### src/rtl/sha256_id_validator.sv
// Joins expected packet IDs with tagged SHA-256 digests and flags tag mismatches.
// Define SHA256_ID_VALIDATOR_LAST_CHECK_EN to also track last-marker mismatches.
module sha256_id_validator #(
    parameter int ID_W   = 6,
    parameter int HASH_W = 256,
    parameter int CNT_W  = 10
) (
    input  logic              clk,
    input  logic              nrst,
    input  logic              en,
    input  logic              sync_rst,
    input  logic [ID_W-1:0]   id_in_buf,
    input  logic              id_in_buf_last,
    input  logic              id_in_buf_valid,
    output logic              id_in_buf_ready,
    input  logic [HASH_W-1:0] hash_in,
    input  logic [ID_W-1:0]   hash_in_id,
    input  logic              hash_in_last,
    input  logic              hash_in_valid,
    output logic              hash_in_ready,
    output logic [HASH_W-1:0] hash_out,
    output logic              hash_out_err,
    output logic              hash_out_last,
    output logic              hash_out_valid,
    input  logic              hash_out_ready,
    output logic [1:0]        status_err,
    output logic [CNT_W-1:0]  status_packet_count,
    input  logic              status_clear
);

    logic       slot;
    logic       live;
    logic       join_fire;
    logic       out_fire;
    logic       id_mis;
    logic       last_mis;
    logic [1:0] flags;

    assign slot = !hash_out_valid | hash_out_ready;
    assign live = nrst & en & !sync_rst & slot;

    assign id_in_buf_ready = live & hash_in_valid;
    assign hash_in_ready   = live & id_in_buf_valid;

    assign join_fire = live & hash_in_valid & id_in_buf_valid;
    assign out_fire  = en & hash_out_valid & hash_out_ready;

    assign id_mis = (hash_in_id != id_in_buf);

`ifdef SHA256_ID_VALIDATOR_LAST_CHECK_EN
    assign last_mis = (id_in_buf_last != hash_in_last);
`else
    // The ID-buffer last marker only matters when the last check is built.
    logic unused_last;
    assign unused_last = id_in_buf_last;
    assign last_mis    = 1'b0;
`endif

    assign flags = {last_mis, id_mis};

    always_ff @(posedge clk or negedge nrst) begin
        if (!nrst) begin
            hash_out       <= '0;
            hash_out_err   <= 1'b0;
            hash_out_last  <= 1'b0;
            hash_out_valid <= 1'b0;
        end else if (sync_rst) begin
            hash_out       <= '0;
            hash_out_err   <= 1'b0;
            hash_out_last  <= 1'b0;
            hash_out_valid <= 1'b0;
        end else if (join_fire) begin
            hash_out       <= hash_in;
            hash_out_err   <= id_mis;
            hash_out_last  <= hash_in_last;
            hash_out_valid <= 1'b1;
        end else if (out_fire) begin
            hash_out_valid <= 1'b0;
        end
    end

    // A clear coinciding with a join leaves only that join's contribution.
    always_ff @(posedge clk or negedge nrst) begin
        if (!nrst) begin
            status_err          <= 2'b00;
            status_packet_count <= '0;
        end else if (sync_rst) begin
            status_err          <= 2'b00;
            status_packet_count <= '0;
        end else if (status_clear) begin
            status_err          <= join_fire ? flags : 2'b00;
            status_packet_count <= join_fire ? CNT_W'(1) : '0;
        end else if (join_fire) begin
            status_err          <= status_err | flags;
            status_packet_count <= status_packet_count + CNT_W'(1);
        end
    end

endmodule

### config.mk
export PLATFORM = asap7
export DESIGN_NAME = sha256_id_validator
export DESIGN_NICKNAME = d
export VERILOG_FILES = /design/src/rtl/sha256_id_validator.sv
export SDC_FILE = /design/constraint.sdc
export NUM_CORES = 1
export LEC_CHECK = 0
export BUFFER_PORTS_ARGS = -buffer_cell BUFx2_ASAP7_75t_R
export CORE_UTILIZATION = 35
export CORNER = BC
export DETAILED_ROUTE_END_ITERATION = 10
export PLACE_DENSITY = 0.71
export SYNTH_ARGS = -nofsm -noshare
export SYNTH_HDL_FRONTEND = slang
export SYNTH_SLANG_ARGS = --single-unit
export TNS_END_PERCENT = 10
### constraint.sdc
# times in ps, capacitances in fF
create_clock -name clk -period 380 [get_ports clk]
set_clock_uncertainty 20 [all_clocks]
set_input_delay 76 -clock clk [delete_from_list [all_inputs] [get_ports clk]]
set_output_delay 76 -clock clk [all_outputs]
set_load 1 [all_outputs]
==> metrics.txt <==
top cells by instance count after synthesis INVx1_ASAP7_75t_R (272), DFFASRHQNx1_ASAP7_75t_R (270), AO22x2_ASAP7_75t_R (203); wire length reported by the detailed router around 4600 um; number of max-slew violations in the final report 0; number of unique standard cell types used by synthesis 32; clock tree from TritonCTS built; Longest Clk Path Bufs 3; Register Area about 100 um^2; Power per Cell Area ~7400 mW/mm^2; post-route clock period utilization 0.749; endpoint type of the worst setup path output port; post-detailed-route wirelength per cell between 2 and 2.5 um; number of hold violations in the final report 0; root buffer cell BUFx8_ASAP7_75t_R; worst max-slew margin expressed relative to the limit 0.459; type of the worst setup path flop to output port; layout overhead on the synthesized area 43.4%; die area around 560 um^2; most common cell in the netlist INVx1_ASAP7_75t_R; clk sink count between 200 and 300; standard-cell row count 79; worst skew pair latency between 60 and 70 ps; Setup Viol. Count Final 0; post-route standard cell area excluding fillers around 240 um^2; count of nets left with antenna violations after detail routing 0; share of cells above drive strength 1 0.524; first element of the critical path hash_out_valid; Num CTS Buffers 16; Critical Path RT around 280 ps; count of maximum capacitance violations 0; Tmin final 285 ps; worst ir drop on vdd 0.00596 V; LEAKAGE roughly 110 nW; Total Routing Usage GR 0.0910; effective utilization at floorplan 0.357; run status finished, final reports clean; via count of the first global-routing pass about 12k; hpwl dp approximately 3400 um; largest fanout of any net on the critical path 4; CTS clk-pin slew, worst paths roughly 13 ps; via count of the routed design ~13k; antenna diode count 0; mapped cell area roughly 160 um^2; Die Ht 23.7 um; H-Tree Depth 1; beginning of the worst hold path hash_in[82]; dominant cells by area after synthesis DFFASRHQNx1_ASAP7_75t_R (62%), AO22x2_ASAP7_75t_R (18%), INVx1_ASAP7_75t_R (7.2%); worst min-delay path class input port to flop; Slew @ Worst Pin about 170 ps; placed inst area around 220 um^2; Filler cells 2116; proportion of synthesized chip area in sequential cells 0.623; post-detailed-route DRC marker count 0; register bit count reported by yosys 270; wire length of the first global-routing pass ~6600 um; cell taking the most area after synthesis DFFASRHQNx1_ASAP7_75t_R; Syn Inst Count 921; fraction of post-synthesis cell area in the top cell type by area 0.623; f_max 3510 MHz; setup repair after global routing missed its margin no; total power after layout between 1.5 and 2 mW; largest net degree at the start of global routing about 100; first-pass iteration count of the detailed router 4; Top FF cell, synth DFFASRHQNx1_ASAP7_75t_R; type of origin of the critical path flop; Warnings, synthesis 1; initial DRC count ~230; internal reg-to-reg setup slack 131 ps; startpoint of the worst-slack reg-to-reg timing path hash_out_valid; CORE AREA roughly 460 um^2; mean instance size in the synthesized netlist roughly 0.18 um^2; async set or reset register ratio after synthesis 1.00; area occupied by multi-input gates between 40 and 50 um^2; number of input and output port buffers inserted between 500 and 600; Setup Total Neg Slack 0 ps; routability-driven placement congestion ratio roughly 0.57; WP data arrival ~190 ps; width of the die between 20 and 25 um; layout net count 2172; vias per cell 6.39; sum of overflow across all layers after global routing 0; ports placed on the boundary 551
registers in the layout, summed over array words and instances, names as in the netlist:
signal and flops:
hash_out 256, status_packet_count 10, hash_out_last 1, hash_out_valid 1, status_err 1, hash_out_err 1
final cells by class:
type | count | share of cell area
flip-flops and latches | 270 | 0.434
repair buffers | 747 | 0.234
multi-input cells | 316 | 0.183
inverters | 272 | 0.0505
tie cells | 271 | 0.0503
clock buffers | 24 | 0.0259
well taps | 158 | 0.0196
clock inverters | 4 | 0.00248
kinds of logic (layout without fill, tap and decap cells):
kind of cell / count (synthesis) / after routing / synth area share
other: 2 / 271 / 0.000532
and+or+nand+nor: 36 / 36 / 0.0216
buffers and inverters: 333 / 1047 / 0.115
DFF: 270 / 270 / 0.623
AOI/OAI and AO/OA: 274 / 274 / 0.235
xor gates and xnor gates: 6 / 6 / 0.00585
per-stage QoR:
stage,setup WS (ps),util,hold slack (ps),std cells
after floorplan,149,-,17.0,1190
after global placement,87.7,0.468,18.5,1854
after detailed placement,85.7,0.468,18.9,1854
after CTS,91.0,0.488,0.00493,1915
after global routing,86.3,0.511,-1.20,2062
final,95.2,0.511,3.70,2062
report_power, final:
group	switching [mW]	internal (mW)	total [mW]
Combinational	0.134	0.131	0.265
Clock	0.384	0.454	0.838
Sequential	0.00705	0.634	0.641
final timing paths:
path / end / depth (start not counted)
worst max-delay path: id_in_buf_ready / 4
worst min-delay path: hash_out[82] / 2
worst max register to register: hash_out[89] / 5
worst min register to register: hash_out_err / 1
max in group asynchronous: hash_out[92] / 3
min in group asynchronous: hash_out[134] / 2
worst max-delay path, cell delays in order, from the launching register on:
cell	delay, ps
DFFASRHQNx1_ASAP7_75t_R	43
OR2x2_ASAP7_75t_R	23
AND4x1_ASAP7_75t_R	28
AND2x2_ASAP7_75t_R	17
BUFx2_ASAP7_75t_R	14
per-layer routing:
| metal | GRT usage | vias up | share of wire | wire length, um |
|---|---|---|---|---|
| M1 | - | 4677 | - | - |
| M2 | 0.189 | 6978 | 0.31 | 1430 |
| M3 | 0.169 | 1179 | 0.46 | 2100 |
| M4 | 0.0454 | 346 | 0.15 | 662 |
| M5 | 0.0496 | 0 | 0.080 | 364 |
| M6 | 0 | 0 | 0 | 0 |
| M7 | 0 | - | 0 | 0 |
placed cells by master, fill, tap and decap left out, types with 4 or more instances in the layout:
| cell | netlist | routed |
|---|---|---|
| AND2x2_ASAP7_75t_R | 4 | 4 |
| AO22x1_ASAP7_75t_R | 54 | 54 |
| XNOR2x2_ASAP7_75t_R | 6 | 6 |
| AO21x1_ASAP7_75t_R | 8 | 8 |
| BUFx3_ASAP7_75t_R | 30 | 13 |
| AND3x1_ASAP7_75t_R | 4 | 4 |
| BUFx16f_ASAP7_75t_R | 0 | 14 |
| INVx1_ASAP7_75t_R | 272 | 272 |
| BUFx8_ASAP7_75t_R | 0 | 4 |
| AO22x2_ASAP7_75t_R | 203 | 203 |
| BUFx6f_ASAP7_75t_R | 23 | 6 |
| NOR2x1_ASAP7_75t_R | 7 | 7 |
| BUFx2_ASAP7_75t_R | 6 | 730 |
| DFFASRHQNx1_ASAP7_75t_R | 270 | 270 |
| TIEHIx1_ASAP7_75t_R | 1 | 270 |
| OR3x1_ASAP7_75t_R | 4 | 4 |
what timing repair did:
item,CTS,global route
setup endpoints to repair,0,0
endpoints found under the hold margin,33,147
hold buffers,33,147
setup buffers,0,0
resized for setup,0,0
(Power assumes the default switching activity.)
